**src/rtl/img_arb_pkg.sv**
```systemverilog
// Shared constants, types and the round-robin pick helper for the image memory arbiter.
// Latency: n/a (declarations and a pure combinational function).
// Backpressure: n/a.
package img_arb_pkg;

    localparam int IMG_DATA_W       = 8;
    localparam int IMG_ADDR_W_DEF   = 12;
    localparam int IMG_LOCK_MAX_DEF = 4;

    // Widest requester vector rr_pick handles; narrower users zero-extend.
    localparam int RR_MAX   = 8;
    localparam int RR_PTR_W = 3;

    typedef enum logic {
        LK_IDLE = 1'b0,
        LK_HELD = 1'b1
    } lock_state_t;

    // One-hot grant of the first set request at or after ptr, wrapping at n.
    function automatic logic [RR_MAX-1:0] rr_pick(
        input logic [RR_MAX-1:0]   req,
        input logic [RR_PTR_W-1:0] ptr,
        input int                  n
    );
        logic [RR_MAX-1:0] gnt;
        logic [3:0]        idx;
        logic              found;
        gnt   = '0;
        found = 1'b0;
        for (int i = 0; i < RR_MAX; i++) begin
            // ptr < n and i < n, so one conditional subtract wraps the index.
            idx = {1'b0, ptr} + 4'(i);
            if (idx >= 4'(n)) begin
                idx = idx - 4'(n);
            end
            if ((i < n) && !found && req[idx[2:0]]) begin
                gnt[idx[2:0]] = 1'b1;
                found         = 1'b1;
            end
        end
        return gnt;
    endfunction

endpackage

```
**src/rtl/rr_arbiter.sv**
```systemverilog
// Round-robin arbiter: combinational one-hot pick plus a registered priority pointer.
// Latency: grant is combinational from req; the pointer moves on the next clock when adv_en.
// Backpressure: none internally; callers mask req or gate the grant as needed.
module rr_arbiter
    import img_arb_pkg::*;
#(
    parameter int N = 3
) (
    input  logic         clk,
    input  logic         rst,
    input  logic [N-1:0] req,
    input  logic         adv_en,
    input  logic [N-1:0] adv_sel,
    output logic [N-1:0] gnt
);

    localparam int PW = (N > 1) ? $clog2(N) : 1;

    logic [PW-1:0]       ptr_q;
    logic [PW-1:0]       ptr_d;
    logic [RR_MAX-1:0]   req_ext;
    logic [RR_PTR_W-1:0] ptr_ext;
    logic [RR_MAX-1:0]   pick;

    // Widen to the helper's fixed width and pick the next requester.
    always_comb begin
        req_ext           = '0;
        req_ext[N-1:0]    = req;
        ptr_ext           = '0;
        ptr_ext[PW-1:0]   = ptr_q;
        pick              = rr_pick(req_ext, ptr_ext, N);
        gnt               = pick[N-1:0];
    end

    // Move priority to the slot just after the one named by adv_sel.
    always_comb begin
        ptr_d = ptr_q;
        if (adv_en) begin
            for (int i = 0; i < N; i++) begin
                if (adv_sel[i]) begin
                    ptr_d = (i == N - 1) ? '0 : PW'(i + 1);
                end
            end
        end
    end

    // Pointer register; requester 0 has priority out of reset.
    always_ff @(posedge clk or posedge rst) begin
        if (rst) begin
            ptr_q <= '0;
        end else begin
            ptr_q <= ptr_d;
        end
    end

endmodule

```
**src/rtl/img_mem_arb.sv**
```systemverilog
// Shares one 1R1W image memory among read/write requesters: RR per port, read burst lock, RAW hazard stall.
// Latency: grants combinational in cycle t; read data returned with a one-hot rd_valid in t+1.
// Backpressure: an ungranted requester holds req/addr; same-address reads stall behind the write.
// Optional IMG_ARB_STATS_EN adds grant/stall counters and a synchronous stat_clr.
module img_mem_arb
    import img_arb_pkg::*;
#(
    parameter int ADDR_W   = IMG_ADDR_W_DEF,
    parameter int N_RD     = 3,
    parameter int N_WR     = 2,
    parameter int LOCK_MAX = IMG_LOCK_MAX_DEF
) (
    input  logic                         clk,
    input  logic                         rst,
    input  logic [N_RD-1:0]              rd_req,
    input  logic [N_RD*ADDR_W-1:0]       rd_addr,
    input  logic [N_RD-1:0]              rd_lock,
    output logic [N_RD-1:0]              rd_gnt,
    output logic [N_RD-1:0]              rd_valid,
    output logic [IMG_DATA_W-1:0]        rd_data,
    input  logic [N_WR-1:0]              wr_req,
    input  logic [N_WR*ADDR_W-1:0]       wr_addr,
    input  logic [N_WR*IMG_DATA_W-1:0]   wr_data,
    output logic [N_WR-1:0]              wr_gnt,
    output logic [ADDR_W-1:0]            mem_raddr,
    input  logic [IMG_DATA_W-1:0]        mem_rdata,
    output logic [ADDR_W-1:0]            mem_waddr,
    output logic [IMG_DATA_W-1:0]        mem_wdata,
    output logic                         mem_we
`ifdef IMG_ARB_STATS_EN
    ,
    input  logic                         stat_clr,
    output logic [31:0]                  stat_rd_grants,
    output logic [31:0]                  stat_wr_grants,
    output logic [15:0]                  stat_hazard_stalls
`endif
);

    localparam int CNT_W = $clog2(LOCK_MAX + 1);

    logic [N_RD-1:0]   rd_arb_req;
    logic [N_RD-1:0]   rd_pick;
    logic [N_WR-1:0]   wr_pick;
    logic [ADDR_W-1:0] rd_win_addr;
    logic              hazard;
    logic              rd_adv_en;
    logic [N_RD-1:0]   rd_adv_sel;

    lock_state_t       lk_state_q, lk_state_d;
    logic [N_RD-1:0]   lk_owner_q, lk_owner_d;
    logic [CNT_W-1:0]  lk_cnt_q, lk_cnt_d;
    logic [N_RD-1:0]   rd_valid_q, rd_valid_d;
    logic [ADDR_W-1:0] raddr_q, raddr_d;

    // While a lock is held, only the owner's request reaches the arbiter.
    always_comb begin
        rd_arb_req = (lk_state_q == LK_HELD) ? (rd_req & lk_owner_q) : rd_req;
    end

    rr_arbiter #(.N(N_RD)) u_rd_arb (
        .clk     (clk),
        .rst     (rst),
        .req     (rd_arb_req),
        .adv_en  (rd_adv_en),
        .adv_sel (rd_adv_sel),
        .gnt     (rd_pick)
    );

    rr_arbiter #(.N(N_WR)) u_wr_arb (
        .clk     (clk),
        .rst     (rst),
        .req     (wr_req),
        .adv_en  (|wr_gnt),
        .adv_sel (wr_gnt),
        .gnt     (wr_pick)
    );

    // Write port: winner drives the memory write bus, idle bus parks at zero.
    always_comb begin
        wr_gnt    = rst ? '0 : wr_pick;
        mem_we    = |wr_gnt;
        mem_waddr = '0;
        mem_wdata = '0;
        for (int i = 0; i < N_WR; i++) begin
            if (wr_gnt[i]) begin
                mem_waddr = wr_addr[i*ADDR_W +: ADDR_W];
                mem_wdata = wr_data[i*IMG_DATA_W +: IMG_DATA_W];
            end
        end
    end

    // Read port: stall the winner if it hits this cycle's write address; otherwise hold the last address.
    always_comb begin
        rd_win_addr = '0;
        for (int i = 0; i < N_RD; i++) begin
            if (rd_pick[i]) begin
                rd_win_addr = rd_addr[i*ADDR_W +: ADDR_W];
            end
        end
        hazard     = mem_we && (|rd_pick) && (rd_win_addr == mem_waddr);
        rd_gnt     = (rst || hazard) ? '0 : rd_pick;
        mem_raddr  = (|rd_gnt) ? rd_win_addr : raddr_q;
        raddr_d    = mem_raddr;
        rd_valid_d = rd_gnt;
    end

    // Memory has one cycle of read latency, so its output lines up with the valid pipe.
    assign rd_valid = rd_valid_q;
    assign rd_data  = mem_rdata;

    // Burst lock: track owner and grant count, release on unlock, count limit or dropped request.
    always_comb begin
        lk_state_d = lk_state_q;
        lk_owner_d = lk_owner_q;
        lk_cnt_d   = lk_cnt_q;
        rd_adv_en  = |rd_gnt;
        rd_adv_sel = rd_gnt;
        if (lk_state_q == LK_IDLE) begin
            // With a limit of one, the very grant that asks for the lock exhausts it.
            if ((|(rd_gnt & rd_lock)) && (LOCK_MAX > 1)) begin
                lk_state_d = LK_HELD;
                lk_owner_d = rd_gnt;
                lk_cnt_d   = CNT_W'(1);
            end
        end else begin
            if (!(|(rd_req & lk_owner_q))) begin
                // Owner walked away without a grant: still hand priority past it.
                lk_state_d = LK_IDLE;
                lk_owner_d = '0;
                lk_cnt_d   = '0;
                rd_adv_en  = 1'b1;
                rd_adv_sel = lk_owner_q;
            end else if (|rd_gnt) begin
                if (!(|(rd_lock & lk_owner_q)) || (lk_cnt_q == CNT_W'(LOCK_MAX - 1))) begin
                    lk_state_d = LK_IDLE;
                    lk_owner_d = '0;
                    lk_cnt_d   = '0;
                end else begin
                    lk_cnt_d = lk_cnt_q + CNT_W'(1);
                end
            end
        end
    end

    // Lock state, read-valid pipe and read-address shadow.
    always_ff @(posedge clk or posedge rst) begin
        if (rst) begin
            lk_state_q <= LK_IDLE;
            lk_owner_q <= '0;
            lk_cnt_q   <= '0;
            rd_valid_q <= '0;
            raddr_q    <= '0;
        end else begin
            lk_state_q <= lk_state_d;
            lk_owner_q <= lk_owner_d;
            lk_cnt_q   <= lk_cnt_d;
            rd_valid_q <= rd_valid_d;
            raddr_q    <= raddr_d;
        end
    end

`ifdef IMG_ARB_STATS_EN
    logic [31:0] st_rd_q, st_rd_d;
    logic [31:0] st_wr_q, st_wr_d;
    logic [15:0] st_hz_q, st_hz_d;

    // Grant counters wrap; the stall counter saturates.
    always_comb begin
        st_rd_d = st_rd_q;
        st_wr_d = st_wr_q;
        st_hz_d = st_hz_q;
        if (stat_clr) begin
            st_rd_d = '0;
            st_wr_d = '0;
            st_hz_d = '0;
        end else begin
            if (|rd_gnt) begin
                st_rd_d = st_rd_q + 32'd1;
            end
            if (mem_we) begin
                st_wr_d = st_wr_q + 32'd1;
            end
            if (hazard && (st_hz_q != 16'hFFFF)) begin
                st_hz_d = st_hz_q + 16'd1;
            end
        end
    end

    // Statistics registers.
    always_ff @(posedge clk or posedge rst) begin
        if (rst) begin
            st_rd_q <= '0;
            st_wr_q <= '0;
            st_hz_q <= '0;
        end else begin
            st_rd_q <= st_rd_d;
            st_wr_q <= st_wr_d;
            st_hz_q <= st_hz_d;
        end
    end

    assign stat_rd_grants     = st_rd_q;
    assign stat_wr_grants     = st_wr_q;
    assign stat_hazard_stalls = st_hz_q;
`endif

endmodule

```
**config.mk**
```make
export PLATFORM = asap7
export DESIGN_NAME = img_mem_arb
export DESIGN_NICKNAME = d
export VERILOG_FILES = /design/src/rtl/img_arb_pkg.sv /design/src/rtl/rr_arbiter.sv /design/src/rtl/img_mem_arb.sv
export SDC_FILE = /design/constraint.sdc
export NUM_CORES = 1
export LEC_CHECK = 0
export CAP_MARGIN = 20
export CORE_MARGIN = 2
export CORE_UTILIZATION = 30
export CORNER = TC
export DETAILED_ROUTE_END_ITERATION = 8
export DONT_BUFFER_PORTS = 1
export RECOVER_POWER = 100
export SLEW_MARGIN = 0
export SYNTH_ARGS = -nofsm -noshare
export SYNTH_HDL_FRONTEND = slang
export SYNTH_SLANG_ARGS = --single-unit
```
**constraint.sdc**
```tcl
# times in ps, capacitances in fF
create_clock -name clk -period 900 [get_ports clk]
set_clock_uncertainty 20 [all_clocks]
set_input_delay 180 -clock clk [delete_from_list [all_inputs] [get_ports clk]]
set_output_delay 180 -clock clk [all_outputs]
set_load 2 [all_outputs]
```
---- Word-level counts from Yosys, hierarchy flattened ----
Index checks and enable logic that the tools add are counted.
cells by class
  add/sub/neg operators ................... 9
  $lt $le $gt $ge ......................... 15
  muxes and demuxes ....................... 68
  eq/ne operators ......................... 4
  bitwise logic cells ..................... 6
  reductions and logical operators ........ 29
operators by type and width
  operator                                                            number
  2-to-1 mux 12 bit                                                   6
  2-to-1 mux 3 bit                                                    22
  2-to-1 mux 1 bit                                                    22
  < comparator 3 x 4 -> 1 bit (second input constant)                 5
  2-to-1 mux 8 bit                                                    2
  binary-select mux 1 bit (select 3 bit)                              5
  demux 1 bit (select 3 bit)                                          5
  greater-or-equal comparator 3 x 1 -> 1 bit (second input constant)  5
  OR reduction 3 bit                                                  5
  equality test 12 bit                                                1
  greater-or-equal comparator 4 x 2 -> 1 bit (second input constant)  3
  2-to-1 mux 2 bit                                                    6
  logical AND 1 bit                                                   10
  bitwise AND 3 bit                                                   3
  subtractor 3 x 2 -> 3 bit (second input constant)                   3
  bitwise OR 3 bit                                                    2
  AND reduction 2 bit                                                 3
  logical NOT 1 bit                                                   4
  nonzero test 2 bit                                                  2
  adder 2 x 1 -> 3 bit (second input constant)                        1
  adder 2 x 2 -> 3 bit (second input constant)                        1
  adder 3 x 1 -> 3 bit (second input constant)                        1
  equality test 3 x 2 -> 1 bit (second input constant)                1
  != test 3 x 2 -> 1 bit (second input constant)                      1
  11 further kinds                                                    12
storage, ports and cells
  output and inout port bits .............. 49
  flip-flop bits (word level) ............. 25
  bits of input ports ..................... 94

---- Logic depth before layout (Yosys ltp) ----
Gate-level depths: netlist of the first run.
  depth in word-level cells ............... 23
  mapped depth ............................ 15

---- By module ----
A second synthesis of the first run with hierarchy kept.
second synthesis, totals
  cells, all modules ...................... 292
  area, all modules ....................... 35.065 um^2
modules (own cells, without submodules)
  module                 area an instance (um^2)  instances  sequential area each (um^2)  cells an instance
  img_mem_arb            31.405                   1          8.340                        262
  rr_arbiter (u_rd_arb)  2.683                    1          0.758                        22
  rr_arbiter (u_wr_arb)  0.977                    1          0.379                        8

---- Least setup slack after synthesis of the first run ----
OpenSTA, ideal clock, no wires.
  path type ............................... input -> output
  start ................................... in rst
  end ..................................... out mem_raddr[10]
  buffers on the path ..................... 4
  stages on the path ...................... 13
  required time ........................... 700.0 ps
  arrival time ............................ 587.3 ps
  slack ................................... 112.7 ps
  cell sequence ........................... INVx3 > OA211x2 > BUFx2 > AO22x1 > XOR2x2 > OR4x2 > OR5x1 > BUFx6f > NAND3x2 > BUFx12f > BUFx12f > NAND2x1 > OA21x2
between the ends
  word-level cells in the longest chain between the ends .. 9
  elaborated cells between the ends (all ways) .. 11
  those cells by class .................... eq/ne: 1; mux: 5; reduce/logical: 5
RTL lines
  element                 RTL line            text
  from (decl)             img_mem_arb.sv:14   input logic rst,
  2-to-1 mux 2 bit *      img_mem_arb.sv:80   wr_gnt = rst ? '0 : wr_pick;
  2-to-1 mux 12 bit       img_mem_arb.sv:85   if (wr_gnt[i]) begin
  2-to-1 mux 12 bit *     img_mem_arb.sv:85
  named net mem_waddr[1]  img_mem_arb.sv:27   output logic [ADDR_W-1:0] mem_waddr,
  equality test 12 bit *  img_mem_arb.sv:100  hazard = mem_we && (|rd_pick) && (rd_win_addr == mem_waddr);
  logical AND 1 bit *     img_mem_arb.sv:100
  logical OR 1 bit *      img_mem_arb.sv:101  rd_gnt = (rst || hazard) ? '0 : rd_pick;
  2-to-1 mux 3 bit *      img_mem_arb.sv:101
  OR reduction 3 bit *    img_mem_arb.sv:102  mem_raddr = (|rd_gnt) ? rd_win_addr : raddr_q;
  2-to-1 mux 12 bit *     img_mem_arb.sv:102
  to (decl)               img_mem_arb.sv:25   output logic [ADDR_W-1:0] mem_raddr,
The timed path passes the listed nets; every way through them passes the cells marked *.

---- Final worst setup path of the first run ----
  start ................................... reg lk_state_q
  end ..................................... out mem_raddr[7]
between the ends
  word-level cells in the longest chain between the ends .. 19
  elaborated cells between the ends (all ways) .. 29
  those cells by class .................... eq/ne: 1; mux: 17; bitwise: 2; reduce/logical: 9
RTL lines
  element                                 RTL line            text
  from (decl)                             img_mem_arb.sv:49   lock_state_t lk_state_q, lk_state_d;
  from (signal assigned)                  img_mem_arb.sv:154  lk_state_q <= lk_state_d;
  2-to-1 mux 3 bit *                      img_mem_arb.sv:57   rd_arb_req = (lk_state_q == LK_HELD) ? (rd_req & lk_owner_q) : rd_req;
  binary-select mux 1 bit (select 3 bit)  img_arb_pkg.sv:36   if ((i < n) && !found && req[idx[2:0]]) begin
  2-to-1 mux 1 bit (not written as such)  img_arb_pkg.sv:36
  2-to-1 mux 1 bit                        img_arb_pkg.sv:36
  logical NOT 1 bit                       img_arb_pkg.sv:36
  logical AND 1 bit                       img_arb_pkg.sv:36
  2-to-1 mux 1 bit                        img_arb_pkg.sv:36
  logical NOT 1 bit                       img_arb_pkg.sv:36
  logical AND 1 bit                       img_arb_pkg.sv:36
  2-to-1 mux 3 bit *                      img_arb_pkg.sv:36
  2-to-1 mux 12 bit (3 in series)         img_mem_arb.sv:96   if (rd_pick[i]) begin
  equality test 12 bit                    img_mem_arb.sv:100
  logical AND 1 bit                       img_mem_arb.sv:100
  logical OR 1 bit                        img_mem_arb.sv:101
  2-to-1 mux 3 bit                        img_mem_arb.sv:101
  OR reduction 3 bit                      img_mem_arb.sv:102
  2-to-1 mux 12 bit *                     img_mem_arb.sv:102
Mark *: on every way between the ends. The rest lies on a longest branch, timed or not. The select of a mux whose other input is x is not followed.

==> out/metrics.csv, run 1 <==
metric,value,unit
yosysUniqueCellTypes,41,
path_clk_slew,44,ps
leakage,0.01936,uW
ys_ff_latch,25,
first_pass_iters,4,
die_h,14.17,um
cts_made_buffers,3,
ioPinCount,143,
gp_congestion,0.5599,
rows,37,
tns,0,ps
insertedDiodeCount,0,
io_buffer_count,0,
multi_input_area,18.27,um^2
maxCapViolations,0,
slew_headroom,0.5210,
grt_pass1_vias,2249,
wl_m3,437,um
areaGrowthSynthToFinish,5.119,%
cts_num_sinks,25,
cts_setup_buffers,0,
dp_hpwl,858.6,um
cts_root_buf,BUFx2,
highest_layer,M5,
routed-wl-m4,121,um
grt_overflow,0,
hold_class,register to register,
start_util,0.3077,
dp.cells,302,
power_density,5295,mW/mm^2
crit_path_end_kind,output port,
syn_inst,221,
cts_hold_buf,0,
ys_warn_count,1,
htree_levels,1,
rsz0062_at_grt,no,
fillers,480,
worstPathRequired,700,ps
status,completed,
clockBufferDepth,2,
num_vias,2425,
place_area,32.32,um^2
syn-cell-area,31.04,um^2
wire_per_inst,3.291,um
ir_drop,1.509,mV
cp_max_fo,29,
slew_violations,0,
hold_viol,0,
cts_tree,built,
coreArea,100.9,um^2
path_class,register to output port,
design_area,32.63,um^2
setup_viol,0,
grt_pass1_wl,1.422,mm
drc,0,
avgSynthCellArea,0.1405,um^2
seq_area,9.477,um^2
viasPerCell,7.925,
cp_data_arrival_time,665,ps
grt_max_degree,32,
fmax,1.156,GHz
grt_usage,0.05827,
die-area,200.8,um^2
drt_iter0_drc,37,
ant_nets,0,
die_w,14.17,um
period_share,0.9608,
start_kind,register,
wirelength,1.007,mm
nets,327,
tightest_slew,153.3,ps
cts_resized,0,
ys_seq_area_frac,0.3053,
fin_crit,864.7,ps
final_cells,306,
drive_gt1_frac,0.2845,
clk_latency,53,ps
wl_m2,296,um
## registers in the layout (all words and copies together) (netlist names)
signal          cells
rd_valid            3
lk_owner_q          3
u_wr_arb.ptr_q      1
u_rd_arb.ptr_q      2
lk_state_q          1
raddr_q            12
lk_cnt_q            3
## synthesized netlist by cell type
cell	count	share of area
AND2x2	1	0.0028
AND2x6	1	0.0056
AND3x1	6	0.017
AO21x1	12	0.034
AO221x1	3	0.014
AO222x2	11	0.062
AO22x1	14	0.059
AO22x2	5	0.023
AO32x1	3	0.011
AOI211x1	1	0.0056
AOI21x1	5	0.019
AOI221x1	3	0.020
AOI22x1	2	0.0094
BUFx12f	2	0.017
BUFx2	12	0.028
BUFx3	2	0.0056
BUFx4f	1	0.0038
BUFx6f	4	0.019
DFFASRHQNx1	25	0.31
INVx1	22	0.031
INVx2	1	0.0019
INVx3	1	0.0023
NAND2x1	23	0.065
NAND3x1	2	0.010
NAND3x2	2	0.019
NOR2x1	5	0.014
NOR3x1	1	0.0052
OA211x2	6	0.023
OA21x2	20	0.066
OA222x2	1	0.0056
OA33x2	1	0.0047
OAI21x1	2	0.0075
OAI22x1	1	0.0047
OR2x2	4	0.011
OR3x1	2	0.0056
OR4x1	2	0.0066
OR4x2	1	0.0038
OR5x1	1	0.0038
TIEHIx1	1	0.0014
XNOR2x1	1	0.0056
XOR2x2	8	0.041
## metrics by stage
step	hold slack [ps]	total power, uW	setup slack, ps	util
final	36.84	172.8	35.31	0.3235
after global routing	40.16	180.5	7.604	0.3235
after detailed placement	38.98	158.4	52.07	0.3204
after CTS	37.16	172.8	29.84	0.3233
after global placement	38.76	157.9	57.50	0.3204
after floorplan	36.43	152.9	112.7	-
## where the power goes
part / internal, uW / total [uW] / switching, uW
clock: 4.56 / 15.0 / 10.5
sequential: 45.5 / 55.1 / 9.58
combinational: 47.3 / 103 / 55.4
## final timing paths
kind	startpoint	endpoint	slack, ps	cells past startpoint
setup reg to reg	lk_state_q	lk_owner_q[2]	235	11
max in group asynchronous	rst	raddr_q[3]	670	2
hold reg to reg	lk_cnt_q[2]	lk_cnt_q[2]	37	1
min in group asynchronous	rst	lk_cnt_q[0]	152	2
setup / recovery	lk_state_q	mem_raddr[7]	35	10
hold / removal	lk_cnt_q[2]	lk_cnt_q[2]	37	1
## routing by layer
layer / vias up / global-route usage
M4: 127 / 0.02992
M3: 229 / 0.1032
M7: - / 0
M6: 0 / 0
M5: 0 / 0.05086
M1: 807 / -
M2: 1262 / 0.1068
## worst max-delay path, stage by stage, from the launching register on
cell,delay [ps]
DFFASRHQNx1,103
INVx1,49
AOI221x1,49
OR2x2,36
OA33x2,42
OA211x2,40
OR4x1,33
OR4x1,38
OR5x1,77
NAND3x2,82
OA21x2,50
## area by class of cell
cell class | instances | share of cell area
Sequential cell | 25 | 0.2904
Inverter | 24 | 0.03217
Timing Repair Buffer | 4 | 0.008937
Tie cell | 25 | 0.03351
Clock buffer | 4 | 0.008937
Tap cell | 74 | 0.06613
Multi-Input combinational cell | 150 | 0.5599
## cell families after synthesis
logic type,count (synthesis),share of synthesized area
other,1,0.001409
buffers and inverters,45,0.1085
AO/OA/AOI/OAI,90,0.3682
AND/OR/NAND/NOR,51,0.1696
flip-flops,25,0.3053
XOR/XNOR,9,0.04697
## cells in the final DEF, fill, tap and decap left out, types with 2 or more instances in the layout
| cell | Yosys | routed |
|---|---|---|
| AND3x1 | 6 | 6 |
| AO21x1 | 12 | 12 |
| AO221x1 | 3 | 3 |
| AO222x2 | 11 | 11 |
| AO22x1 | 14 | 19 |
| AO32x1 | 3 | 3 |
| AOI21x1 | 5 | 5 |
| AOI221x1 | 3 | 3 |
| AOI22x1 | 2 | 2 |
| BUFx2 | 12 | 8 |
| DFFASRHQNx1 | 25 | 25 |
| INVx1 | 22 | 24 |
| NAND2x1 | 23 | 23 |
| NAND3x1 | 2 | 2 |
| NAND3x2 | 2 | 2 |
| NOR2x1 | 5 | 4 |
| OA211x2 | 6 | 6 |
| OA21x2 | 20 | 20 |
| OAI21x1 | 2 | 2 |
| OR2x2 | 4 | 4 |
| OR3x1 | 2 | 2 |
| OR4x1 | 2 | 2 |
| TIEHIx1 | 1 | 25 |
| XOR2x2 | 8 | 8 |
Power figures use the tool's default switching activity.
==> run 2, diff against run 1 <==
--- a/config.mk
+++ b/config.mk
@@ -8,10 +8,10 @@
 export CAP_MARGIN = 20
 export CORE_MARGIN = 2
-export CORE_UTILIZATION = 30
+export CORE_UTILIZATION = 29
 export CORNER = TC
 export DETAILED_ROUTE_END_ITERATION = 8
 export DONT_BUFFER_PORTS = 1
 export RECOVER_POWER = 100
-export SLEW_MARGIN = 0
+export SLEW_MARGIN = 25
 export SYNTH_ARGS = -nofsm -noshare
 export SYNTH_HDL_FRONTEND = slang
==> constraint.sdc (replaced) <==
# times in ps, capacitances in fF
create_clock -name clk -period 900 [get_ports clk]
set_clock_uncertainty 20 [all_clocks]
set_input_delay 90 -clock clk [delete_from_list [all_inputs] [get_ports clk]]
set_output_delay 90 -clock clk [all_outputs]
set_load 2 [all_outputs]
==> out/metrics.csv, run 2 (synthesized netlist as in run 1, its figures left out) <==
metric,value,unit,change
clockBufferDepth,2,,unchanged
nets,324,,-0.92%
tns,0,ps,unchanged
ioPinCount,143,,unchanged
num_vias,2406,,-0.78%
seq_area,9.477,um^2,unchanged
wire_per_inst,3.370,um,+2.4%
regToRegStartpoint,lk_state_q,,
path_cells,INVx1 > AOI221x1 > NOR3x1 > AO32x1 > AO21x1 > AO222x2 > OR4x1 > OR5x1 > NAND3x2 > OA21x2,,
insertedDiodeCount,0,,unchanged
worstPathRequired,790,ps,+90 ps
gp_congestion,0.5642,,+0.77%
fmax,1.278,GHz,+10%
ff2ff_path_depth,11,,unchanged
ant_nets,0,,unchanged
maxCapViolations,0,,unchanged
die_w,14.35,um,+1.2%
slew_headroom,0.5495,,+0.02850
wl_m3,418,um,-4.3%
cts_num_sinks,25,,unchanged
drc,0,,unchanged
grt_overflow,0,,unchanged
cp_data_arrival_time,673,ps,+8 ps
cts_made_buffers,3,,unchanged
rsz0062_at_grt,no,,
grt_usage,0.05617,,-0.002100
layout_common_cells,"DFFASRHQNx1, TIEHIx1, INVx1, NAND2x1, OA21x2",,
rows,37,,unchanged
crit_path_end_kind,output port,,
die_h,14.35,um,+1.2%
cts_hold_buf,0,,unchanged
path_clk_slew,42,ps,-2 ps
top_register,raddr_q,,
drive_gt1_frac,0.2751,,-0.009374
reg2reg_to,lk_owner_q[2],,
multi_input_area,18.09,um^2,-0.96%
period_share,0.8696,,-0.09120
ir_drop,1.178,mV,-22%
io_buffer_count,0,,unchanged
cp_max_fo,29,,unchanged
grt_pass1_wl,1.437,mm,+1.1%
cts_root_buf,BUFx2,,
wl_m2,311,um,+5.1%
grt_max_degree,35,,+9.4%
leakage,0.01909,uW,-1.4%
fin_crit,782.6,ps,-82.08 ps
cts_tree,built,,
wirelength,1.021,mm,+1.4%
coreArea,102.5,um^2,+1.6%
cts_resized,0,,unchanged
drt_iter0_drc,66,,+78%
path_class,register to output port,,
crit_slowest_cell,DFFASRHQNx1,,
die-area,205.8,um^2,+2.5%
dp_hpwl,883.5,um,+2.9%
areaGrowthSynthToFinish,3.945,%,
grt_pass1_vias,2186,,-2.8%
hold_viol,0,,unchanged
hold_class,input pin to async pin,,
clk_latency,49,ps,-4 ps
htree_levels,1,,unchanged
start_util,0.3028,,-0.004857
fillers,496,,+3.3%
routed-wl-m4,163,um,+35%
status,completed,,
worst-r2r-setup-slack,225,ps,-11 ps
power_density,5297,mW/mm^2,about the same
largest_register_ffs,12,,unchanged
first_pass_iters,4,,unchanged
slew_violations,0,,unchanged
setup_viol,0,,unchanged
max_stage_delay,100,ps,-3 ps
viasPerCell,7.941,,+0.20%
start_kind,register,,
tightest_slew,144.2,ps,-9.121 ps
cts_setup_buffers,0,,unchanged
worst_hold_slack,14.45,ps,-22.39 ps
run 2: changes by cell type in the layout (fill, tap and decap cells not counted), sizes merged:
cell and delta:
BUF -3
run 2: power breakdown:
group	switching (uW)	internal [uW]
combinational	54.9	46.6
sequential	10.0	45.5
clock	9.30	4.56
run 2: per-layer routing:
| layer | GRT usage | share of wire | up-vias |
|---|---|---|---|
| M7 | 0 | 0 | - |
| M6 | 0.001751 | 0.0029 | 0 |
| M5 | 0.04241 | 0.12 | 4 |
| M4 | 0.03845 | 0.16 | 99 |
| M3 | 0.09650 | 0.41 | 219 |
| M2 | 0.1025 | 0.30 | 1281 |
| M1 | - | - | 803 |
run 2: worst max path at each step:
stage,endpoint,cells past startpoint,from
finish,mem_raddr[7],10,lk_state_q
global route,mem_raddr[10],11,lk_state_q
CTS,mem_raddr[4],10,lk_state_q
detailed placement,mem_raddr[4],10,rst
global placement,mem_raddr[4],10,rst
floorplan,mem_raddr[10],13,rst
run 2: area by class of cell:
class	instances	area share
flip-flops and latches	25	0.2937
inverters	24	0.03344
tie cells	25	0.03389
repair buffers	1	0.002259
multi-input cells	150	0.5608
clock buffers	4	0.009038
well taps	74	0.06688
run 2: through the flow:
stage | total power (uW) | std cells | utilization | worst slack [ps] | instance area, um^2
floorplan | 152.9 | 245 | - | 292.7 | 32.09
global placement | 158.7 | 298 | 0.3119 | 180.2 | 31.97
detailed placement | 158.9 | 298 | 0.3119 | 170.1 | 31.97
CTS | 172.3 | 302 | 0.3148 | 125.0 | 32.27
global route | 178.4 | 303 | 0.3148 | 93.78 | 32.27
finish | 170.9 | 303 | 0.3148 | 117.4 | 32.27
run 2: worst max-delay path, delay by kind of cell, from the launching register on:
kind,cells,cell delay [ps]
DFF,1,100
AOI/OAI and AO/OA,5,213
buffers and inverters,1,44
and+or+nand+nor,4,251
==> run 3, diff against run 2 <==
CORE_ASPECT_RATIO = 0.9   (was default)
==> out/metrics.csv, run 3 (synthesized netlist as in run 1, its figures left out) <==
metric,value,unit,change
status,completed,,
crit_slowest_cell,DFFASRHQNx1,,
fin_crit,790.4,ps,+7.803 ps
die-area,205.9,um^2,about the same
areaGrowthSynthToFinish,3.616,%,
htree_levels,1,,unchanged
max_stage_delay,99,ps,about the same
wirelength,1.006,mm,-1.5%
p_total,176.0,uW,+3.0%
grt_pass1_wl,1.422,mm,-1.0%
rows,35,,-5.4%
first_pass_iters,4,,unchanged
hold_viol,0,,unchanged
viasPerCell,8.034,,+1.2%
reg2reg_to,lk_owner_q[0],,
power_density,5471,mW/mm^2,+3.3%
die_w,14.91,um,+3.9%
path_class,register to output port,,
cts_made_buffers,3,,unchanged
cts_tree,built,,
gp_congestion,0.5712,,+1.2%
tns,0,ps,unchanged
place_area,31.86,um^2,-0.36%
slew_headroom,0.5380,,-0.01146
start_kind,register,,
design_area,32.16,um^2,-0.32%
fmax,1.265,GHz,-0.99%
maxCapViolations,0,,unchanged
path_clk_slew,29,ps,-13 ps
start_util,0.3041,,+0.001297
cp_max_fo,29,,unchanged
worst_slack,109.6,ps,-7.803 ps
grt_pass1_vias,2201,,+0.69%
ff2ff_path_depth,11,,unchanged
largest_register_ffs,12,,unchanged
num_vias,2394,,-0.50%
clockBufferDepth,2,,unchanged
crit_start,lk_state_q,,
regToRegStartpoint,lk_state_q,,
cts_setup_buffers,0,,unchanged
grt_usage,0.05583,,-0.0003453
insertedDiodeCount,0,,unchanged
cts_hold_buf,0,,unchanged
setup_viol,0,,unchanged
drc,0,,unchanged
ant_nets,0,,unchanged
slew_violations,0,,unchanged
layout_common_cells,"DFFASRHQNx1, TIEHIx1, INVx1, NAND2x1, OA21x2",,
leakage,0.01913,uW,+0.22%
dp_hpwl,857.1,um,-3.0%
grt_overflow,0,,unchanged
worstPathRequired,790,ps,about the same
cp-endpoint,mem_raddr[7],,
ir_drop,1.832,mV,+56%
io_buffer_count,0,,unchanged
hold_class,input pin to async pin,,
rsz0062_at_grt,no,,
path_cells,INVx1 > AOI221x1 > NOR3x1 > AO32x1 > AO21x1 > AO222x2 > OR4x1 > OR5x1 > NAND3x2 > OA21x2,,
tightest_slew,147.8,ps,+3.667 ps
fillers,494,,-0.40%
cp_data_arrival_time,680,ps,+8 ps
worst-r2r-setup-slack,219,ps,-6 ps
pre_cts_slack,169.2,ps,-0.8440 ps
top_register,raddr_q,,
clk_latency,56,ps,+7 ps
coreArea,102.1,um^2,-0.43%
nets,323,,-0.31%
drive_gt1_frac,0.2675,,-0.007565
crit_path_end_kind,output port,,
die_h,13.82,um,-3.7%
cts_resized,0,,unchanged
ioPinCount,143,,unchanged
grt_max_degree,35,,unchanged
drt_iter0_drc,69,,+4.5%
wire_per_inst,3.376,um,+0.18%
cts_root_buf,BUFx4,,
period_share,0.8782,,+0.008670
cts_num_sinks,25,,unchanged
-- run 3: cell count changes in the layout (fill, tap and decap cells not counted) --
cell / delta
BUFx4: +3
INVx4: +1
AO22x1: +1
BUFx2: -5
AO22x2: -1
-- run 3: worst min-delay path by stage --
stage / startpoint / slack [ps] / cells past startpoint / to
after floorplan: lk_cnt_q[2] / 36 / 1 / lk_cnt_q[2]
after global placement: lk_cnt_q[2] / 38 / 1 / lk_cnt_q[2]
after detailed placement: lk_cnt_q[2] / 40 / 1 / lk_cnt_q[2]
after CTS: rst / 12 / 1 / raddr_q[9]
after global routing: rst / 12 / 1 / raddr_q[2]
final: rst / 11 / 1 / raddr_q[8]
-- run 3: worst max-delay path, delay by kind of cell (launching register included) --
kind	cells	cell delay, ps
flip-flops	1	99
AO/OA/AOI/OAI	5	215
AND/OR/NAND/NOR	4	250
buffers and inverters	1	47
-- run 3: final cells by class --
class / count / area (um^2) / area share
Multi-Input combinational cell: 150 / 18.08 / 0.5621
Sequential cell: 25 / 9.477 / 0.2947
Tap cell: 70 / 2.041 / 0.06346
Tie cell: 25 / 1.094 / 0.03400
Inverter: 24 / 1.079 / 0.03354
Clock buffer: 3 / 0.3062 / 0.009519
Clock inverter: 1 / 0.08748 / 0.002720
-- run 3: stage by stage --
step,instances,hold WS (ps),utilization
floorplan,245,36.43,-
global placement,294,38.42,0.3121
detailed placement,294,39.66,0.3121
CTS,298,12.17,0.3160
global route,298,12.34,0.3151
finish,298,11.38,0.3151
-- run 3: power breakdown --
part,total [uW],internal (uW),switching (uW)
combinational,103,46.5,56.0
clock,17.9,6.65,11.3
sequential,55.5,45.7,9.89
-- run 3: routing by layer --
metal,wire length [um],global-route usage,up-vias
M6,0,0,0
M5,137,0.04594,2
M3,395,0.09062,226
M7,0,0.0002769,-
M2,303,0.09563,1253
M4,169,0.04915,114
M1,-,-,799
